**config.mk**
```make
export PLATFORM = asap7
export DESIGN_NAME = adler32_feeder
export DESIGN_NICKNAME = d
export VERILOG_FILES = /design/src/rtl/adler32_feeder.sv
export SDC_FILE = /design/constraint.sdc
export NUM_CORES = 1
export LEC_CHECK = 0
export BUFFER_PORTS_ARGS = -buffer_cell BUFx4_ASAP7_75t_R
export CAP_MARGIN = 20
export CORE_ASPECT_RATIO = 1.4
export CORE_UTILIZATION = 55
export CORNER = BC
export CTS_CLUSTER_DIAMETER = 20
export DETAILED_ROUTE_END_ITERATION = 10
export PLACE_DENSITY = 0.75
export SYNTH_ARGS = -nofsm -noshare
export SYNTH_HDL_FRONTEND = slang
export SYNTH_SLANG_ARGS = --single-unit
```
**constraint.sdc**
```tcl
# times in ps, capacitances in fF
create_clock -name clock -period 618 [get_ports clock]
set_clock_uncertainty 15 [all_clocks]
set_input_delay 123.6 -clock clock [delete_from_list [all_inputs] [get_ports clock]]
set_output_delay 123.6 -clock clock [all_outputs]
set_load 5 [all_outputs]
```
**src/rtl/adler32_feeder.sv**
```systemverilog
// adler32_feeder
//
// Front-end stage for the Adler-32 offload engine. It takes a job command
// (message length in bytes) and a stream of 32-bit words, buffers the words
// in a small FIFO, and replays them to the engine as a gap-free byte stream:
// one size beat, one data_start beat, then one byte per clock. The engine's
// checksum pulse is captured into a held result with its own valid/ready
// handshake. Zero-length commands, FIFO underrun while streaming and a
// missing engine checksum are reported as one-cycle error pulses.
//
// Configuration macro:
//   ADLER32_FEED_BIG_ENDIAN_EN  defined   -> first byte of a word is [31:24]
//                               undefined -> first byte of a word is [7:0]
//
// Parameters:
//   FIFO_DEPTH  word FIFO entries (power of two, >= 2)
//   WAIT_MAX    cycles allowed from the last byte to the engine checksum
//
// Ports:
//   clock, rst                 clock and synchronous active-high reset
//   cmd_valid/cmd_ready/cmd_len                job command handshake
//   in_valid/in_ready/in_data                  32-bit word stream
//   eng_size_valid/eng_size                    size beat to the engine
//   eng_data_start/eng_data                    start beat and byte stream
//   eng_checksum_valid/eng_checksum            checksum from the engine
//   res_valid/res_ready/res_checksum           held result handshake
//   err/err_code                               error pulse, 1=zero length,
//                                              2=underrun, 3=timeout
module adler32_feeder #(
    parameter int FIFO_DEPTH = 8,
    parameter int WAIT_MAX   = 16
) (
    input  logic        clock,
    input  logic        rst,
    input  logic        cmd_valid,
    output logic        cmd_ready,
    input  logic [31:0] cmd_len,
    input  logic        in_valid,
    output logic        in_ready,
    input  logic [31:0] in_data,
    output logic        eng_size_valid,
    output logic [31:0] eng_size,
    output logic        eng_data_start,
    output logic [7:0]  eng_data,
    input  logic        eng_checksum_valid,
    input  logic [31:0] eng_checksum,
    output logic        res_valid,
    input  logic        res_ready,
    output logic [31:0] res_checksum,
    output logic        err,
    output logic [1:0]  err_code
);

    localparam int          AW      = $clog2(FIFO_DEPTH);
    localparam logic [AW:0] DEPTH_C = (AW + 1)'(FIFO_DEPTH);

    typedef enum logic [2:0] {
        ST_IDLE,
        ST_SIZE,
        ST_FILL,
        ST_START,
        ST_STREAM,
        ST_WAIT,
        ST_DONE
    } state_t;

    state_t state, state_next;

    logic [31:0]   len_q;
    logic [31:0]   words_total_q;
    logic [31:0]   words_acc_q;
    logic [31:0]   bytes_sent_q;
    logic [1:0]    byte_idx_q;
    logic [31:0]   wait_cnt_q;
    logic [31:0]   res_checksum_q;

    logic [31:0]   fifo_mem [FIFO_DEPTH];
    logic [AW-1:0] wr_ptr_q;
    logic [AW-1:0] rd_ptr_q;
    logic [AW:0]   count_q;

    logic          push;
    logic          pop;
    logic          fifo_empty;
    logic          last_byte;
    logic          flush;
    logic          err_c;
    logic [1:0]    err_code_c;
    logic [31:0]   head;
    logic [7:0]    head_byte;

    assign head       = fifo_mem[rd_ptr_q];
    assign fifo_empty = (count_q == '0);
    assign last_byte  = (bytes_sent_q == len_q - 32'd1);

    // A word leaves the FIFO after its 4th byte or after the message's final
    // byte; because the freed slot is usable in the same cycle, a full FIFO
    // can still accept a word while it pops.
    assign pop  = (state == ST_STREAM) && !fifo_empty && ((byte_idx_q == 2'd3) || last_byte);
    assign push = in_valid && in_ready;

    assign in_ready = ((state == ST_FILL) || (state == ST_START) || (state == ST_STREAM))
                      && ((count_q != DEPTH_C) || pop)
                      && (words_acc_q < words_total_q);

`ifdef ADLER32_FEED_BIG_ENDIAN_EN
    assign head_byte = head[{~byte_idx_q, 3'b000} +: 8];
`else
    assign head_byte = head[{byte_idx_q, 3'b000} +: 8];
`endif

    // cmd_ready is masked while reset is held so it only rises once the
    // feeder is actually free to run.
    assign cmd_ready      = (state == ST_IDLE) && !rst;
    assign eng_size_valid = (state == ST_SIZE);
    assign eng_size       = (state == ST_SIZE) ? len_q : 32'd0;
    assign eng_data_start = (state == ST_START);
    assign eng_data       = ((state == ST_STREAM) && !fifo_empty) ? head_byte : 8'd0;
    assign res_valid      = (state == ST_DONE);
    assign res_checksum   = res_checksum_q;
    assign err            = err_c && !rst;
    assign err_code       = rst ? 2'd0 : err_code_c;

    // Next-state and error decode. FILL looks at the counts including this
    // cycle's push so a short message can start right after one FILL cycle.
    always_comb begin
        state_next = state;
        err_c      = 1'b0;
        err_code_c = 2'd0;
        flush      = 1'b0;
        case (state)
            ST_IDLE: begin
                if (cmd_valid) begin
                    if (cmd_len == 32'd0) begin
                        err_c      = 1'b1;
                        err_code_c = 2'd1;
                    end else begin
                        state_next = ST_SIZE;
                    end
                end
            end
            ST_SIZE: state_next = ST_FILL;
            ST_FILL: begin
                if ((count_q + (AW + 1)'(push) == DEPTH_C) ||
                    (words_acc_q + 32'(push) == words_total_q)) begin
                    state_next = ST_START;
                end
            end
            ST_START: state_next = ST_STREAM;
            ST_STREAM: begin
                if (fifo_empty) begin
                    err_c      = 1'b1;
                    err_code_c = 2'd2;
                    flush      = 1'b1;
                    state_next = ST_IDLE;
                end else if (last_byte) begin
                    state_next = ST_WAIT;
                end
            end
            ST_WAIT: begin
                if (eng_checksum_valid) begin
                    state_next = ST_DONE;
                end else if (wait_cnt_q == 32'(WAIT_MAX - 1)) begin
                    err_c      = 1'b1;
                    err_code_c = 2'd3;
                    state_next = ST_IDLE;
                end
            end
            ST_DONE: begin
                if (res_ready) begin
                    state_next = ST_IDLE;
                end
            end
            default: state_next = ST_IDLE;
        endcase
    end

    // State, job counters, FIFO pointers and the captured result.
    always_ff @(posedge clock) begin
        if (rst) begin
            state          <= ST_IDLE;
            len_q          <= '0;
            words_total_q  <= '0;
            words_acc_q    <= '0;
            bytes_sent_q   <= '0;
            byte_idx_q     <= '0;
            wait_cnt_q     <= '0;
            res_checksum_q <= '0;
            wr_ptr_q       <= '0;
            rd_ptr_q       <= '0;
            count_q        <= '0;
        end else begin
            state <= state_next;

            if (state == ST_IDLE) begin
                words_acc_q  <= '0;
                bytes_sent_q <= '0;
                byte_idx_q   <= '0;
                wait_cnt_q   <= '0;
                if (cmd_valid) begin
                    len_q         <= cmd_len;
                    words_total_q <= {2'b00, cmd_len[31:2]} + 32'(cmd_len[1:0] != 2'b00);
                end
            end

            if (push) begin
                wr_ptr_q    <= wr_ptr_q + 1'b1;
                words_acc_q <= words_acc_q + 32'd1;
            end
            if (pop) begin
                rd_ptr_q <= rd_ptr_q + 1'b1;
            end
            count_q <= count_q + (AW + 1)'(push) - (AW + 1)'(pop);

            if ((state == ST_STREAM) && !fifo_empty) begin
                bytes_sent_q <= bytes_sent_q + 32'd1;
                byte_idx_q   <= last_byte ? 2'd0 : byte_idx_q + 2'd1;
            end

            if (state == ST_WAIT) begin
                wait_cnt_q <= wait_cnt_q + 32'd1;
                if (eng_checksum_valid) begin
                    res_checksum_q <= eng_checksum;
                end
            end

            if (flush) begin
                wr_ptr_q <= '0;
                rd_ptr_q <= '0;
                count_q  <= '0;
            end
        end
    end

    // FIFO storage needs no reset; only words below count_q are ever read.
    always_ff @(posedge clock) begin
        if (push) begin
            fifo_mem[wr_ptr_q] <= in_data;
        end
    end

endmodule

```
**asap7_excerpts/config.mk**
```make
# Some lines of asap7/config.mk
# The design's config.mk overrides what is set with ?=.
export DONT_USE_CELLS          = *x1p*_ASAP7* *xp*_ASAP7*
export DONT_USE_CELLS          += SDF* ICG*
export IO_PLACER_H             ?= M4
export IO_PLACER_V             ?= M5
export PLACE_DENSITY ?= 0.60
export MIN_ROUTING_LAYER       ?= M2
export MIN_CLK_ROUTING_LAYER   ?= M4
export MAX_ROUTING_LAYER       ?= M7
```
**asap7_excerpts/tech.lef**
```lef
# Some lines of asap7/lef/asap7_tech_1x_201209.lef
LAYER M2
  TYPE ROUTING ;
  DIRECTION HORIZONTAL ;
  WIDTH 0.018 ;
  PITCH 0.045 0.036 ;
END M2
LAYER M3
  TYPE ROUTING ;
  DIRECTION VERTICAL ;
  PITCH 0.036 ;
  WIDTH 0.018 ;
END M3
LAYER M4
  TYPE ROUTING ;
  DIRECTION HORIZONTAL ;
  PITCH 0.048 ;
  WIDTH 0.024 ;
END M4
LAYER M5
  TYPE ROUTING ;
  DIRECTION VERTICAL ;
  PITCH 0.048 ;
  WIDTH 0.024 ;
END M5
LAYER M6
  TYPE ROUTING ;
  DIRECTION HORIZONTAL ;
  PITCH 0.064 ;
  WIDTH 0.032 ;
END M6
LAYER M7
  TYPE ROUTING ;
  DIRECTION VERTICAL ;
  PITCH 0.064 ;
  WIDTH 0.032 ;
  TYPE ROUTING ;
  DIRECTION VERTICAL ;
END M7
# Some lines of asap7/lef/asap7sc7p5t_28_R_1x_220121a.lef
SITE asap7sc7p5t
  CLASS CORE ;
  SIZE 0.054 BY 0.270 ;
END asap7sc7p5t
```
**asap7_excerpts/setRC.tcl**
```tcl
# Some lines of asap7/setRC.tcl
# Resistance in kohm and capacitance in fF, per um of wire. Final timing uses extracted values instead.
set_layer_rc -layer M2 -resistance 4.62311E-02 -capacitance 1.84542E-01
set_layer_rc -layer M3 -resistance 3.63251E-02 -capacitance 1.53955E-01
set_layer_rc -layer M4 -resistance 2.03083E-02 -capacitance 1.89434E-01
set_layer_rc -layer M5 -resistance 1.93005E-02 -capacitance 1.71593E-01
set_layer_rc -layer M6 -resistance 1.18619E-02 -capacitance 1.76146E-01
set_layer_rc -layer M7 -resistance 1.25311E-02 -capacitance 1.47030E-01
set_wire_rc -signal -resistance 3.23151E-02 -capacitance 1.73323E-01
set_wire_rc -clock -resistance 5.13971E-02 -capacitance 1.44549E-01
```
**asap7_excerpts/cells.lib**
```liberty
/* Parts of the Liberty data used for synthesis and timing (excerpt, values as in the source). It
   holds, for a selection of cell families, the type with the most total area after synthesis of run
   1. It also covers part of the worst setup path after layout of run 1. Delay tables are given for
   some arcs of that path. Where several tables fit an arc's edges, the slowest sets its delay;
   tables that set no delay on this path are left out. Further tables are examples, with their first
   few index points only. Units and nominal conditions, the same in each file, are given once. Other
   cells, attributes and tables are omitted. */
/* asap7/lib/NLDM/asap7sc7p5t_AO_RVT_FF_nldm_211120.lib.gz */
library (asap7sc7p5t_AO_RVT_FF_nldm_211120) {
  delay_model : table_lookup;
  capacitive_load_unit (1,ff);
  leakage_power_unit : "1pW";
  time_unit : "1ps";
  voltage_unit : "1V";
  nom_temperature : 0;
  nom_voltage : 0.77;
  operating_conditions (PVT_0P77V_0C) {
    process : 1;
    temperature : 0;
    voltage : 0.77;
  }
  cell (AO21x1_ASAP7_75t_R) {
    area : 0.08748;
    leakage_power () {
      value : 82.0151;
    }
    pin (Y) {
      direction : output;
      function : "(A1 * A2) + (B)";
      max_capacitance : 46.08;
    }
    pin (A1) {
      direction : input;
      capacitance : 0.620008;
    }
    pin (A2) {
      direction : input;
      capacitance : 0.634173;
    }
    pin (B) {
      direction : input;
      capacitance : 0.634463;
    }
  }
}
/* asap7/lib/NLDM/asap7sc7p5t_SIMPLE_RVT_FF_nldm_211120.lib.gz */
library (asap7sc7p5t_SIMPLE_RVT_FF_nldm_250407) {
  lu_table_template (delay_template_7x7) {
    variable_1 : input_net_transition;
    variable_2 : total_output_net_capacitance;
  }
  cell (AND3x1_ASAP7_75t_R) {
    area : 0.08748;
    pin (Y) {
      direction : output;
      function : "(A * B * C)";
      max_capacitance : 46.08;
      timing () {
        related_pin : "B";
        timing_sense : positive_unate;
        timing_type : combinational;
        cell_rise (delay_template_7x7) {
          index_1 ("5, 10, 20, 40, 80, 160, 320");
          index_2 ("0.72, 1.44, 2.88, 5.76, 11.52, 23.04, 46.08");
          values ( \
            "16.7725, 19.377, 23.8259, 31.8249, 47.072, 77.2787, 137.556", \
            "17.7186, 20.3156, 24.7689, 32.771, 48.0234, 78.2219, 138.515", \
            "19.5793, 22.1907, 26.653, 34.652, 49.9277, 80.1295, 140.418", \
            "22.2795, 24.9614, 29.5257, 37.6974, 53.023, 83.2383, 143.532", \
            "26.2325, 28.9676, 33.5729, 41.7565, 57.2065, 87.5833, 147.897", \
            "31.7725, 34.6854, 39.4779, 47.7063, 63.1082, 93.4879, 153.993", \
            "39.2848, 42.629, 47.7858, 56.3258, 71.9671, 102.407, 162.912" \
          );
        }
      }
    }
    pin (A) {
      direction : input;
      capacitance : 0.653322;
    }
    pin (B) {
      direction : input;
      capacitance : 0.612447;
    }
    pin (C) {
      direction : input;
      capacitance : 0.645417;
    }
  }
  cell (NOR2x1_ASAP7_75t_R) {
    area : 0.08748;
    cell_leakage_power : 45.8729;
    leakage_power () {
      value : 45.8729;
    }
    pin (Y) {
      direction : output;
      function : "(!A * !B)";
      max_capacitance : 46.08;
    }
    pin (A) {
      direction : input;
      capacitance : 1.08944;
    }
    pin (B) {
      direction : input;
      capacitance : 1.10419;
    }
  }
  cell (XNOR2x1_ASAP7_75t_R) {
    area : 0.17496;
    pin (Y) {
      direction : output;
      function : "(A * B) + (!A * !B)";
      max_capacitance : 46.08;
      timing () {
        related_pin : "B";
        timing_sense : positive_unate;
        timing_type : combinational;
        when : "A";
        cell_rise (delay_template_7x7) {
          index_1 ("5, 10, 20, 40, 80, 160, 320");
          index_2 ("0.72, 1.44, 2.88, 5.76, 11.52, 23.04, 46.08");
          values ( \
            "14.3222, 15.7682, 18.2231, 22.494, 30.3464, 45.5787, 75.8628", \
            "15.2475, 16.6891, 19.1478, 23.4367, 31.2991, 46.5346, 76.8268", \
            "16.9695, 18.4264, 20.9045, 25.2026, 33.086, 48.3294, 78.6228", \
            "19.5197, 21.0044, 23.5344, 27.9265, 35.9312, 51.2158, 81.4997", \
            "23.2016, 24.7284, 27.3424, 31.7906, 39.8175, 55.2088, 85.5677", \
            "27.9449, 29.6063, 32.3423, 36.9622, 45.0867, 60.4646, 90.863", \
            "33.4665, 35.3585, 38.4442, 43.3694, 51.7756, 67.3256, 97.8166" \
          );
        }
      }
    }
    pin (A) {
      direction : input;
      capacitance : 1.68122;
    }
    pin (B) {
      direction : input;
      capacitance : 1.69924;
    }
  }
}
/* asap7/lib/NLDM/asap7sc7p5t_SEQ_RVT_FF_nldm_220123.lib */
library (asap7sc7p5t_SEQ_RVT_FF_nldm_220123) {
  power_lut_template (passive_power_template_7x1) {
    variable_1 : input_transition_time;
  }
  cell (DFFHQNx1_ASAP7_75t_R) {
    area : 0.2916;
    leakage_power () {
      value : 150.698;
    }
    pin (QN) {
      direction : output;
      function : "IQN";
      max_capacitance : 46.08;
    }
    pin (CLK) {
      direction : input;
      capacitance : 0.52201;
      internal_power () {
        when : "(!D * !QN)";
        fall_power (passive_power_template_7x1) {
          index_1 ("5, 10");
          values ( \
            "0.729938, 0.724046" \
          );
        }
      }
    }
    pin (D) {
      direction : input;
      capacitance : 0.62135;
    }
    ff (IQN,IQNN) {
      clocked_on : "CLK";
      next_state : "!D";
    }
  }
}
```
**Yosys cells after proc, flatten, opt, wreduce, memory -nomap -nowiden**

Memory sizes are Yosys's and may differ from the RTL's. A register that Yosys moved wholly into a read port is not among the register bits.
Index checks and enable logic that the tools add are counted.

- Multipliers: 0
- Shifts and indexed selects: 1
- Add/subtract/negate cells: 11
- Div/mod/pow operators: 0
- $lt $le $gt $ge: 1
- Mux-type cells: 36
- Reductions and logical operators: 25
- Eq/ne operators: 18
- Bitwise gates (word level): 0

Operator list:

| kind | number |
|---|---|
| $mux W32 | 5 |
| $add A32 B1 Y32 const B | 3 |
| $eq A32 B32 Y1 | 2 |
| $add A32 B1 Y32 | 1 |
| $eq A32 B4 Y1 const B | 1 |
| $logic_not A32 Y1 | 1 |
| $lt A32 B32 Y1 | 1 |
| $shiftx A32 B6 Y8 | 1 |
| $sub A32 B1 Y32 const B | 1 |
| $add A30 B1 Y31 | 1 |
| $mux W3 | 10 |
| $pmux W3 S7 | 1 |
| $mux W2 | 7 |
| $mux W1 | 10 |
| $eq A3 B3 Y1 const B | 3 |
| $mux W8 | 1 |
| $reduce_bool A2 Y1 | 4 |
| $logic_and A1 B1 Y1 | 7 |
| $add A3 B1 Y3 const B | 2 |
| $eq A3 B2 Y1 const B | 2 |
| $ne A3 B3 Y1 const B | 2 |
| $pmux W2 S3 | 1 |
| $reduce_and A6 Y1 | 1 |
| $logic_or A1 B1 Y1 | 5 |
| other kinds (15) | 19 |

- Word-level logic and storage cells: 104
- Memories: 1
- Memory bits (writable): 256
- Bits in latches: 0
- Input port bits: 102
- Output and inout bits: 80
- Bits in read-only memories: 0
- Flip-flop bits (word level): 207

Memory list:

| memory | depth | width | rd ports | clocked after Yosys merged registers in | write ports | RTL line | source |
|---|---|---|---|---|---|---|---|
| fifo_mem | 8 | 32 | 1 | 1 | 1 | 77 | `logic [31:0] fifo_mem [FIFO_DEPTH];` |

**Longest topological paths before layout**

Gate-level depths: netlist of run 1.

- Depth in word-level cells: 13
- Gate-level depth with buffers: 19
- Depth with buffers taken out: 13

**Worst setup path before layout of run 1**

No wires, ideal clock.

- Path type: input to register
- From: input cmd_len[2]
- To: register words_total_q[29]
- Buffers on the path: 0
- Arrival time: 478.6 ps
- Setup time: 15.0 ps
- Stages on the path: 13
- Data required time: 588.0 ps
- Path slack: 109.5 ps
- Path through: OA21x2 -> AND5x1 -> AND5x1 -> AND5x1 -> AND4x1 -> AND4x1 -> AND5x1 -> AND2x2 -> AND3x1 -> AND2x2 -> AND3x1 -> XNOR2x2 -> AOI21x1

- Word-level cells in the longest chain between the ends: 1

Ends and longest elaborated chain:

| element | RTL line | source |
|---|---|---|
| from (decl) | 37 | `input logic [31:0] cmd_len,` |
| $add A30 B1 Y31 | 202 | `words_total_q <= {2'b00, cmd_len[31:2]} + 32'(cmd_len[1:0] != 2'b00);` |
| to (signal assigned) | 202 |  |
| to (decl) | 70 | `logic [31:0] words_total_q;` |

Every way passes these cells.
A chain may end at the register's enable or synchronous reset.

**Worst setup path in the final report of run 1**

- From: register len_q[2]
- To: output in_ready

- Word-level cells in the longest chain between the ends: 7

Ends and longest elaborated chain:

| element | RTL line | source |
|---|---|---|
| from (decl) | 69 | `logic [31:0] len_q;` |
| from (signal assigned) | 201 | `len_q <= cmd_len;` |
| $sub A32 B1 Y32 | 94 | `assign last_byte = (bytes_sent_q == len_q - 32'd1);` |
| $eq A32 B32 Y1 | 94 |  |
| $logic_or A1 B1 Y1 | 99 | `assign pop = (state == ST_STREAM) && !fifo_empty && ((byte_idx_q == 2'd3) \|\| last_byte);` |
| $logic_and A1 B1 Y1 | 99 |  |
| $logic_or A1 B1 Y1 | 103 | `&& ((count_q != DEPTH_C) \|\| pop)` |
| $logic_and A1 B1 Y1 | 103 |  |
| $logic_and A1 B1 Y1 | 104 | `&& (words_acc_q < words_total_q);` |
| to (decl) | 39 | `output logic in_ready,` |

Every way passes these cells.

**Cells and area after synthesis of run 1, for the excerpt's cell types**

Cells by type:

| cell | number | total area (µm²) |
|---|---|---|
| DFFHQNx1 | 464 | 135.302 |
| AO21x1 | 412 | 36.042 |
| NOR2x1 | 332 | 29.043 |
| AND3x1 | 90 | 7.873 |
| XNOR2x1 | 1 | 0.175 |
| types not in the excerpt (40) | 1,633 | 155.831 |
| total | 2,932 | 364.267 |

**Cell delays on the worst setup path of the routed design of run 1**

With extracted wires. A load is pins plus wire; the timer also models wire resistance, so a delay can differ from the table's value at that load.

- Path type: register to output
- Clock arrival at the launching flip-flop: 74.2 ps

Arcs:

| cell | arc | transitions | input wire delay (ps) | input transition (ps) | fanout | output load (fF) | cell delay (ps) |
|---|---|---|---|---|---|---|---|
| DFFHQNx1 | CLK->QN | rise->rise | 0.0 | 15.6 | 5 | 5.29 | 53.0 |
| AND4x1 | C->Y | rise->rise | 0.5 | 40.6 | 13 | 11.53 | 55.3 |
| AND4x1 | A->Y | rise->rise | 3.7 | 78.7 | 9 | 7.29 | 51.8 |
| AND4x1 | B->Y | rise->rise | 0.7 | 51.6 | 1 | 1.77 | 31.7 |
| XNOR2x1 | B->Y | rise->rise | 0.1 | 17.6 | 1 | 0.67 | 16.4 |
| AND3x1 | B->Y | rise->rise | 0.0 | 11.7 | 1 | 1.24 | 19.9 |
| AND5x2 | C->Y | rise->rise | 0.1 | 12.1 | 5 | 7.72 | 37.6 |
| AO21x1 | A2->Y | rise->rise | 3.0 | 34.1 | 4 | 4.42 | 28.3 |
| BUFx3 | A->Y | rise->rise | 0.4 | 30.7 | 14 | 14.92 | 29.9 |
| AND2x2 | B->Y | rise->rise | 1.8 | 35.3 | 1 | 1.50 | 21.4 |
| BUFx4 | A->Y | rise->rise | 0.3 | 9.3 | 1 | 5.31 | 21.3 |

- Arrival time: 452.0 ps
- Data required time: 479.4 ps
- Path slack: 27.4 ps

==> results of run 1 <==
## cell type report
cell class                 count  area (um^2)
tap                          224         6.53
clock buffer                  36         9.36
clock inverter                 6        0.773
fill                        3387          269
inverter                     262         11.5
timing repair buffer         214         21.9
multi-input combinational   2003          202
sequential                   464          135
## worst max-delay path by stage
stage               start           endpoint  slack, ps
3_5_place_dp   cmd_len[0]  words_total_q[30]         76
5_1_grt          len_q[2]           in_ready         16
6_report         len_q[2]           in_ready         27
4_1_cts          len_q[2]           in_ready         29
2_1_floorplan  cmd_len[2]  words_total_q[29]        109
3_3_place_gp   cmd_len[0]  words_total_q[30]         78
## state kept, by name, summed over array words and instances, names as in the netlist, 4 cells and up, named ones only
name / count
fifo_mem: 256
wait_cnt_q: 32
res_checksum: 32
len_q: 32
bytes_sent_q: 32
words_total_q: 31
count_q: 4
words_acc_q: 31
## layer usage
metal	GRT usage, %	up-vias	wire, um
M7	0	-	0
M6	0	0	0
M5	2.65	0	253
M4	2.05	178	715
M3	27.7	1428	4280
M2	26.5	14059	2840
M1	-	10042	-
## cell families after synthesis
family                   after synthesis  synth area share [%]
flip-flops                           464                  37.1
AO/OA/AOI/OAI                        844                  24.0
adder cells (fa/ha/maj)                5                 0.180
AND/OR/NAND/NOR                     1028                  25.7
buffers and inverters                465                  7.44
XOR/XNOR                             126                  5.56
## power groups by stage
stage	combinational [W]	clock, W	sequential [W]
after floorplan	0.00130	0	0.00166
after global placement	0.00141	0	0.00170
after detailed placement	0.00142	0	0.00171
after CTS	0.00143	0.000842	0.00167
after global routing	0.00149	0.000871	0.00168
final	0.00144	0.000837	0.00167
## cell usage in the layout, fill, tap and decap left out, drive strengths merged, types with 2 or more instances in the layout
| master | count |
|---|---|
| AND2 | 98 |
| AND3 | 91 |
| AND4 | 49 |
| AND5 | 24 |
| AO21 | 412 |
| AO22 | 9 |
| AO221 | 2 |
| AO31 | 4 |
| AO32 | 4 |
| AO33 | 4 |
| AOI21 | 57 |
| AOI211 | 9 |
| AOI22 | 4 |
| AOI221 | 2 |
| BUF | 250 |
| DFFHQN | 464 |
| INV | 267 |
| MAJ | 5 |
| NAND2 | 194 |
| NAND3 | 6 |
| NOR2 | 333 |
| NOR3 | 3 |
| OA21 | 79 |
| OA211 | 199 |
| OA22 | 6 |
| OA31 | 2 |
| OAI21 | 48 |
| OR2 | 41 |
| OR3 | 150 |
| OR4 | 27 |
| OR5 | 12 |
| XNOR2 | 86 |
| XOR2 | 40 |
## stage by stage
step / util [%] / hold slack, ps / cells
after floorplan: - / 25.1 / 2932
after global placement: 57.5 / 26.9 / 3167
after detailed placement: 57.5 / 27.3 / 3167
after CTS: 59.0 / 27.5 / 3209
after global routing: 59.0 / 29.0 / 3209
final: 59.0 / 27.3 / 3209
==> run summary, run 1 <==
Combinational power share = 36.5%
R2R Setup Slk = 105 ps
Max_slew headroom = 33.5%
Stages on worst setup path = 10
FFs w/ async S/R, synth = 0%
Worst EP arrival = 452 ps
Clock transition at path regs = 16 ps
Post-detail-place hpwl = 5600 um
Slew of the pin with the lowest slew margin = 213 ps
Final ANT Viol Nets = 0
Die area = 771 um^2
CTS tree = built
NumNets Final = 3,071
Reg-to-Reg End = fifo_mem[3][7]
Port Buffers = 181
Worst EP required = 479 ps
Power Density = 10,200 nW/um^2
Synth area leader = DFFHQNx1
Clock Root Buffer = BUFx8
Crit share post-route = 95.6%
Count leader, synth = DFFHQNx1
YS warnings = 1
Grt total ovfl = 0
Yosys top cell area share = 37.1%
Die W = 23.8 um
Placed Area = 377 um^2
Final hold violations = 0
Initial cell density of the core = 55.5%
Critical Path Fanout Max = 14
Initial DRC count = 612
CP Capture Type = output port
Internal power = 0.00267 W
Clock sink count = 464
Setup violators final = 0
Final Cell Area = 387 um^2
Cell depth of the worst flop-to-flop path = 13
Critical path class = register to output port
Drt pass-1 iters = 4
Synthesized instance count = 2,932
Worst-skew pair later-pin latency = 76 ps
Avg WL per Cell = 2.52 um
Synth cell types = 45
Routed via count = 25,707
Mapped Area = 364 um^2
Post_cts resized = 0
Register share of total power = 42.3%
Hold crit path type = register to register
Clock power frac = 21.2%
Post-layout min period = 591 ps
Hold path depth = 1
WP buf/inv = 2
Post-synthesis sequential area ratio = 37.1%
GRT Overall Usage = 12.2%
Startpoint Class = register
IO Count = 182
Clock tree buffer depth = 3
CP most frequent cell = AND4x1
Setup_tns = 0 ps
Sw frac = 32.3%
FP Rows = 112
DRC = 0
CTS buffer count = 24
Switching power = 0.00127 W
Cts hold-fix bufs = 0
Worst R2R Start = len_q[2]
CP max-delay cell = AND4x1
Post-DR vias/cell = 8.01
Core Footprint = 656 um^2
Drt total wl = 8100 um
#FFs+latches synth = 464
Fmax = 1690 MHz
Largest cells by area after synthesis = DFFHQNx1, AO21x1, NOR2x1, OA211x2, NAND2x1
RePlAce Congestion = 0.586
Max-slew violations = 0
RSZ-0062 raised after global routing = false
Worst Hold End = bytes_sent_q[28]
Area growth from synthesis to final layout = 6.38%
Fraction of layout cells with a size suffix above 1 = 28.1%
Pre-CTS WS = 75.8 ps
Commonest cells post-synth = DFFHQNx1, AO21x1, NOR2x1
ANT cells = 0
Syn Area/Cell = 0.124 um^2
Vias in the first global route = 23,910
Leakage dissipation = 262 nW
Crit path cell chain = AND4x1 -> AND4x1 -> AND4x1 -> XNOR2x1 -> AND3x1 -> AND5x2 -> AO21x1 -> BUFx3 -> AND2x2 -> BUFx4
First-pass GRT wire length = 12,400 um
Syn Nets = 3,034
Setup ws final = 27.4 ps
Post-CTS setup buffers = 0
Die H = 32.5 um
Critical path's largest stage delay = 55 ps
CTS H-tree depth = 1
Largest net degree at the start of global routing = 94
Max VDD drop = 0.00626 V
Max-cap viol count = 0
Top_reg_cell synth = DFFHQNx1
Final Power = 0.00394 W
Status = finished, final reports clean
Kind of cell adding the most delay to the critical path = simple AND/OR/NAND/NOR gates
Hold Startpoint = bytes_sent_q[28]
No activity file was read; power rests on OpenSTA's default activity.
==> run 2, diff against run 1 <==
--- a/constraint.sdc
+++ b/constraint.sdc
@@ -3,4 +3,4 @@
 set_clock_uncertainty 15 [all_clocks]
 set_input_delay 123.6 -clock clock [delete_from_list [all_inputs] [get_ports clock]]
 set_output_delay 123.6 -clock clock [all_outputs]
-set_load 5 [all_outputs]
+set_load 10 [all_outputs]
==> run 2 against run 1 <==
  * Combinational power grew 3%
  * Largest power group unchanged
  * Global-route usage is essentially flat
  * Largest cell class unchanged
  * Via count grew 0.30%
  * Final cell count shrank 0.12%
  * Setup slack gained 5.8 ps
  * Highest routed layer unchanged
==> run summary, run 2 (synthesis results as in run 1) <==
Port Buffers = 181 (unchanged)
Max reg flops = 256 (unchanged)
Most frequent cells in the layout = DFFHQNx1, AO21x1, NOR2x1, INVx1, OA211x2
Hold path depth = 1 (unchanged)
Drt total wl = 8090 um (about the same)
Setup violators final = 0 (unchanged)
NumNets Final = 3,068 (-0.098%)
RePlAce Congestion = 0.593 (+1.2%)
CP Capture Type = output port
Kind of cell adding the most delay to the critical path = simple AND/OR/NAND/NOR gates
Avg WL per Cell = 2.52 um (about the same)
Routed via count = 25,784 (+0.30%)
Final ANT Viol Nets = 0 (unchanged)
CP most frequent cell = AND4x1
DRC = 0 (unchanged)
Multi-input logic area = 202 um^2 (unchanged)
Largest net degree at the start of global routing = 116 (+23%)
Hold Startpoint = bytes_sent_q[28]
Grt total ovfl = 0 (unchanged)
Final hold violations = 0 (unchanged)
Cell depth of the worst flop-to-flop path = 13 (unchanged)
Drt pass-1 iters = 4 (unchanged)
Setup_tns = 0 ps (unchanged)
Post-layout min period = 585 ps (-5.80 ps)
WP buf/inv = 2 (unchanged)
CP max-delay cell = AND4x1
ANT cells = 0 (unchanged)
Die H = 32.5 um (unchanged)
Post-CTS setup buffers = 0 (unchanged)
FP Rows = 112 (unchanged)
Clock sink count = 464 (unchanged)
CTS tree = built
Critical Path Fanout Max = 17 (+3)
Clock tree buffer depth = 3 (unchanged)
Max-cap viol count = 0 (unchanged)
GRT Overall Usage = 12.2% (about the same)
RSZ-0062 raised after global routing = false
CTS buffer count = 23 (-4.2%)
Fillers = 3,364 (-0.68%)
Clock transition at path regs = 16 ps (about the same)
Critical path's largest stage delay = 56 ps (about the same)
Die area = 771 um^2 (unchanged)
Critical path class = register to output port
Initial DRC count = 580 (-5.2%)
Max_slew headroom = 34.1% (+0.60 points)
Status = finished, final reports clean
Worst EP required = 479 ps (about the same)
Worst-skew pair later-pin latency = 76 ps (about the same)
R2R Setup Slk = 84 ps (-21 ps)
Final Cell Area = 388 um^2 (+0.18%)
Worst EP arrival = 446 ps (-6 ps)
Cts hold-fix bufs = 0 (unchanged)
Hold crit path type = register to register
Post-DR vias/cell = 8.04 (+0.42%)
Crit share post-route = 94.6% (-0.94 points)
Vias in the first global route = 23,531 (-1.6%)
Core Footprint = 656 um^2 (unchanged)
Placed Area = 377 um^2 (about the same)
Fmax = 1710 MHz (+0.99%)
Max-slew violations = 0 (unchanged)
Fraction of layout cells with a size suffix above 1 = 28.0% (-0.097 points)
Startpoint Class = register
Leakage dissipation = 263 nW (+0.35%)
First-pass GRT wire length = 12,400 um (+0.18%)
IO Count = 182 (unchanged)
Post_cts resized = 0 (unchanged)
Initial cell density of the core = 55.5% (unchanged)
Area growth from synthesis to final layout = 6.56%
Clock Root Buffer = BUFx8
Worst hold slack = 28.2 ps (+0.911 ps)
Final core occ = 59.1% (+0.10 points)
Power Density = 10,400 nW/um^2 (+1.9%)
Slew of the pin with the lowest slew margin = 211 ps (-1.92 ps)
Sequential Area = 135 um^2 (unchanged)
Max VDD drop = 0.00662 V (+5.7%)
Commonest non-fill, non-tap cell in the layout = DFFHQNx1
Die W = 23.8 um (unchanged)
Crit path cell chain = AND4x1 -> AND4x1 -> AND4x1 -> XNOR2x1 -> AND3x1 -> AND5x2 -> AO21x1 -> BUFx3 -> AND2x2 -> BUFx4
Reg-to-Reg End = fifo_mem[4][28]
Post-detail-place hpwl = 5630 um (+0.44%)
CTS H-tree depth = 1 (unchanged)
Final Power = 0.00403 W (+2.1%)
Worst Hold End = bytes_sent_q[28]
Biggest register = fifo_mem
Worst R2R Start = len_q[2]
## run 2: power by group
| part | switching [W] | internal (W) | total, W |
|---|---|---|---|
| clock network | 0.000407 | 0.000473 | 0.000881 |
| registers | 0.000199 | 0.00147 | 0.00167 |
| logic | 0.000708 | 0.000770 | 0.00148 |
## run 2: how the worst max path moves through the flow
stage / from / depth (start not counted) / to / slack [ps]
after global routing: len_q[2] / 10 / in_ready / 22
after global placement: cmd_len[0] / 14 / words_total_q[30] / 78
after CTS: len_q[2] / 10 / in_ready / 31
after floorplan: cmd_len[2] / 13 / words_total_q[29] / 109
after detailed placement: cmd_len[0] / 14 / words_total_q[29] / 74
final: len_q[2] / 10 / in_ready / 33
## run 2: routing by layer
metal	routed length [um]	share of wire [%]	GRT usage, %	up-vias
M3	4290	53	27.7	1379
M6	0	0	0	0
M2	2900	36	27.0	14204
M7	0	0	0	-
M5	220	2.7	2.29	0
M1	-	-	-	10033
M4	684	8.5	1.82	168
## run 2: area by class of cell
class                   instances  share of cell area, %
clock buffers                  34                   2.59
flip-flops and latches        464                   34.9
multi-input cells            2003                   52.1
repair buffers                212                   5.64
well taps                     224                   1.68
clock inverters                 6                  0.214
inverters                     262                   2.96
## run 2: metrics by stage
stage	std cells	setup slack [ps]
after floorplan	2932	109
after global placement	3165	77.5
after detailed placement	3165	74.5
after CTS	3205	31.2
after global routing	3205	22.4
final	3205	33.2
==> run 3, diff against run 2 <==
--- a/config.mk
+++ b/config.mk
@@ -8,11 +8,11 @@
 export BUFFER_PORTS_ARGS = -buffer_cell BUFx4_ASAP7_75t_R
 export CAP_MARGIN = 20
 export CORE_ASPECT_RATIO = 1.4
-export CORE_UTILIZATION = 55
+export CORE_UTILIZATION = 61
 export CORNER = BC
 export CTS_CLUSTER_DIAMETER = 20
 export DETAILED_ROUTE_END_ITERATION = 10
-export PLACE_DENSITY = 0.75
+export PLACE_DENSITY = 0.82
 export SYNTH_ARGS = -nofsm -noshare
 export SYNTH_HDL_FRONTEND = slang
 export SYNTH_SLANG_ARGS = --single-unit
==> run 3 against run 2 <==
  * Critical path depth unchanged
  * Sequential power about the same
  * Final area decreased by 0.27%
  * Die area decreased by 9.1%
  * Power decreased by 1.2%
  * Utilization increased by 6.6 points
  * Routed wire length decreased by 2.1%
  * Clock power decreased by 5.3%
  * First-iteration DRC count increased by 32%
  * Non-clock buffer count decreased by 1
  * Critical path type unchanged
==> run summary, run 3 (synthesis results as in run 1) <==
Status = finished, final reports clean
R2R Setup Slk = 87 ps (+3 ps)
GRT Overall Usage = 13.1% (+0.89 points)
DRC = 0 (unchanged)
Max reg flops = 256 (unchanged)
IO Count = 182 (unchanged)
Worst hold slack = 27.4 ps (-0.720 ps)
Clock tree buffer depth = 3 (unchanged)
Post-CTS setup buffers = 0 (unchanged)
CP max-delay cell = AND4x1
ANT cells = 0 (unchanged)
Final hold violations = 0 (unchanged)
Hold crit path type = register to register
Final ANT Viol Nets = 0 (unchanged)
Post-DR vias/cell = 8.15 (+1.3%)
Port Buffers = 181 (unchanged)
CTS buffer count = 23 (unchanged)
Busiest grt layer = M3
Critical path class = register to output port
Startpoint Class = register
Post_cts resized = 0 (unchanged)
Fillers = 2,995 (-11%)
Grt total ovfl = 0 (unchanged)
Final Power = 0.00398 W (-1.2%)
CP Capture Type = output port
Clock transition at path regs = 20 ps (+4 ps)
Routed via count = 26,031 (+0.96%)
Initial cell density of the core = 61.9% (+6.4 points)
Cts hold-fix bufs = 0 (unchanged)
Max-cap viol count = 0 (unchanged)
RePlAce Congestion = 0.624 (+5.2%)
NumNets Final = 3,067 (-0.033%)
Vias in the first global route = 23,897 (+1.6%)
Biggest register = fifo_mem
Drt total wl = 7920 um (-2.1%)
Core Footprint = 589 um^2 (-10%)
Reg-to-Reg End = fifo_mem[3][5]
M4 Usage GRT = 2.26% (+0.43 points)
Clock Root Buffer = BUFx8
DR WL M3 = 4220 um (-1.7%)
CTS tree = built
Crit path cell chain = AND4x1 -> AND4x1 -> AND4x1 -> XNOR2x1 -> AND3x1 -> AND5x2 -> AO21x1 -> BUFx3 -> AND2x2 -> BUFx4
Setup_tns = 0 ps (unchanged)
Worst setup path end = in_ready
Area growth from synthesis to final layout = 6.28%
Fmax = 1660 MHz (-2.9%)
Worst R2R Start = len_q[2]
Die area = 700 um^2 (-9.1%)
Worst EP required = 479 ps (about the same)
RSZ-0062 raised after global routing = false
M3 usage = 29.8% (+2.1 points)
Critical Path Fanout Max = 13 (-4)
Cell depth of the worst flop-to-flop path = 13 (unchanged)
Setup violators final = 0 (unchanged)
M2 WL = 2670 um (-7.9%)
Kind of cell adding the most delay to the critical path = simple AND/OR/NAND/NOR gates
WP buf/inv = 2 (unchanged)
Setup ws final = 15.9 ps (-17.3 ps)
Post-layout min period = 602 ps (+17.3 ps)
FP Rows = 106 (-5.4%)
Largest net degree at the start of global routing = 122 (+5.2%)
Most frequent cells in the layout = DFFHQNx1, AO21x1, NOR2x1, INVx1, OA211x2
Avg WL per Cell = 2.48 um (-1.7%)
CTS H-tree depth = 1 (unchanged)
Critical path origin = len_q[2]
Max_slew headroom = 12.7% (-21 points)
Post-detail-place hpwl = 5520 um (-1.9%)
GR Util M2 = 28.3% (+1.3 points)
Worst EP arrival = 464 ps (+17 ps)
Commonest non-fill, non-tap cell in the layout = DFFHQNx1
First-pass GRT wire length = 12,200 um (-1.8%)
Number of placed cells counting well taps = 3,152 (-0.41%)
Max VDD drop = 0.00635 V (-4.0%)
Clock sink count = 464 (unchanged)
Pre-CTS WS = 76.2 ps (+1.71 ps)
Drt pass-1 iters = 4 (unchanged)
Slew of the pin with the lowest slew margin = 279 ps (+68.7 ps)
Finished Layout Cells = 3,194 (-0.34%)
Worst-skew pair later-pin latency = 77 ps (about the same)
Power Density = 10,300 nW/um^2 (-0.98%)
Die H = 30.9 um (-4.7%)
Die W = 22.7 um (-4.6%)
Leakage dissipation = 262 nW (-0.36%)
Detail Route M4 WL = 794 um (+16%)
Fraction of layout cells with a size suffix above 1 = 28.0% (about the same)
Crit share post-route = 97.4% (+2.8 points)
Max-slew violations = 0 (unchanged)
Initial DRC count = 766 (+32%)
CP most frequent cell = AND4x1
Stages on worst setup path = 10 (unchanged)
Critical path's largest stage delay = 56 ps (about the same)
==> run 3: worst reg2reg max path, delay by kind of cell (launching register included) <==
family                 cells  stage delay [ps]
flip-flops                 1               53
AO/OA/AOI/OAI              2               61
XOR/XNOR                   1               17
AND/OR/NAND/NOR            9              343
buffers and inverters      1               37
==> run 3: cell type report <==
type	count	area [um^2]	share of cell area, %
flip-flops and latches	464	135	35.0
clock inverters	8	1.14	0.294
clock buffers	34	9.08	2.35
multi-input cells	2003	202	52.2
inverters	262	11.5	2.97
well taps	212	6.18	1.60
repair buffers	211	21.9	5.65
==> run 3: how the worst min path moves through the flow <==
stage | end | cells after the start | from | slack (ps)
final | bytes_sent_q[28] | 1 | bytes_sent_q[28] | 27
after floorplan | bytes_sent_q[28] | 1 | bytes_sent_q[28] | 25
after detailed placement | bytes_sent_q[28] | 1 | bytes_sent_q[28] | 27
after CTS | bytes_sent_q[28] | 1 | bytes_sent_q[28] | 28
after global placement | bytes_sent_q[28] | 1 | bytes_sent_q[28] | 26
after global routing | bytes_sent_q[28] | 1 | bytes_sent_q[28] | 30
==> run 3: metal layers <==
layer  part of all wire [%]  vias up
M1                        -    10035
M2                       34    14211
M4                       10      200
M6                        0        0
M7                        0        -
M3                       53     1585
M5                      3.1        0
==> run 3: power breakdown <==
group | total (W) | switching, W | internal (W)
clock | 0.000834 | 0.000409 | 0.000425
combinational | 0.00147 | 0.000702 | 0.000772
sequential | 0.00167 | 0.000200 | 0.00147
==> run 3: through the flow <==
| stage | utilization [%] | cell area [um^2] |
|---|---|---|
| after floorplan | - | 364 |
| after global placement | 64.0 | 377 |
| after detailed placement | 64.0 | 377 |
| after CTS | 65.7 | 387 |
| after global routing | 65.7 | 387 |
| final | 65.7 | 387 |
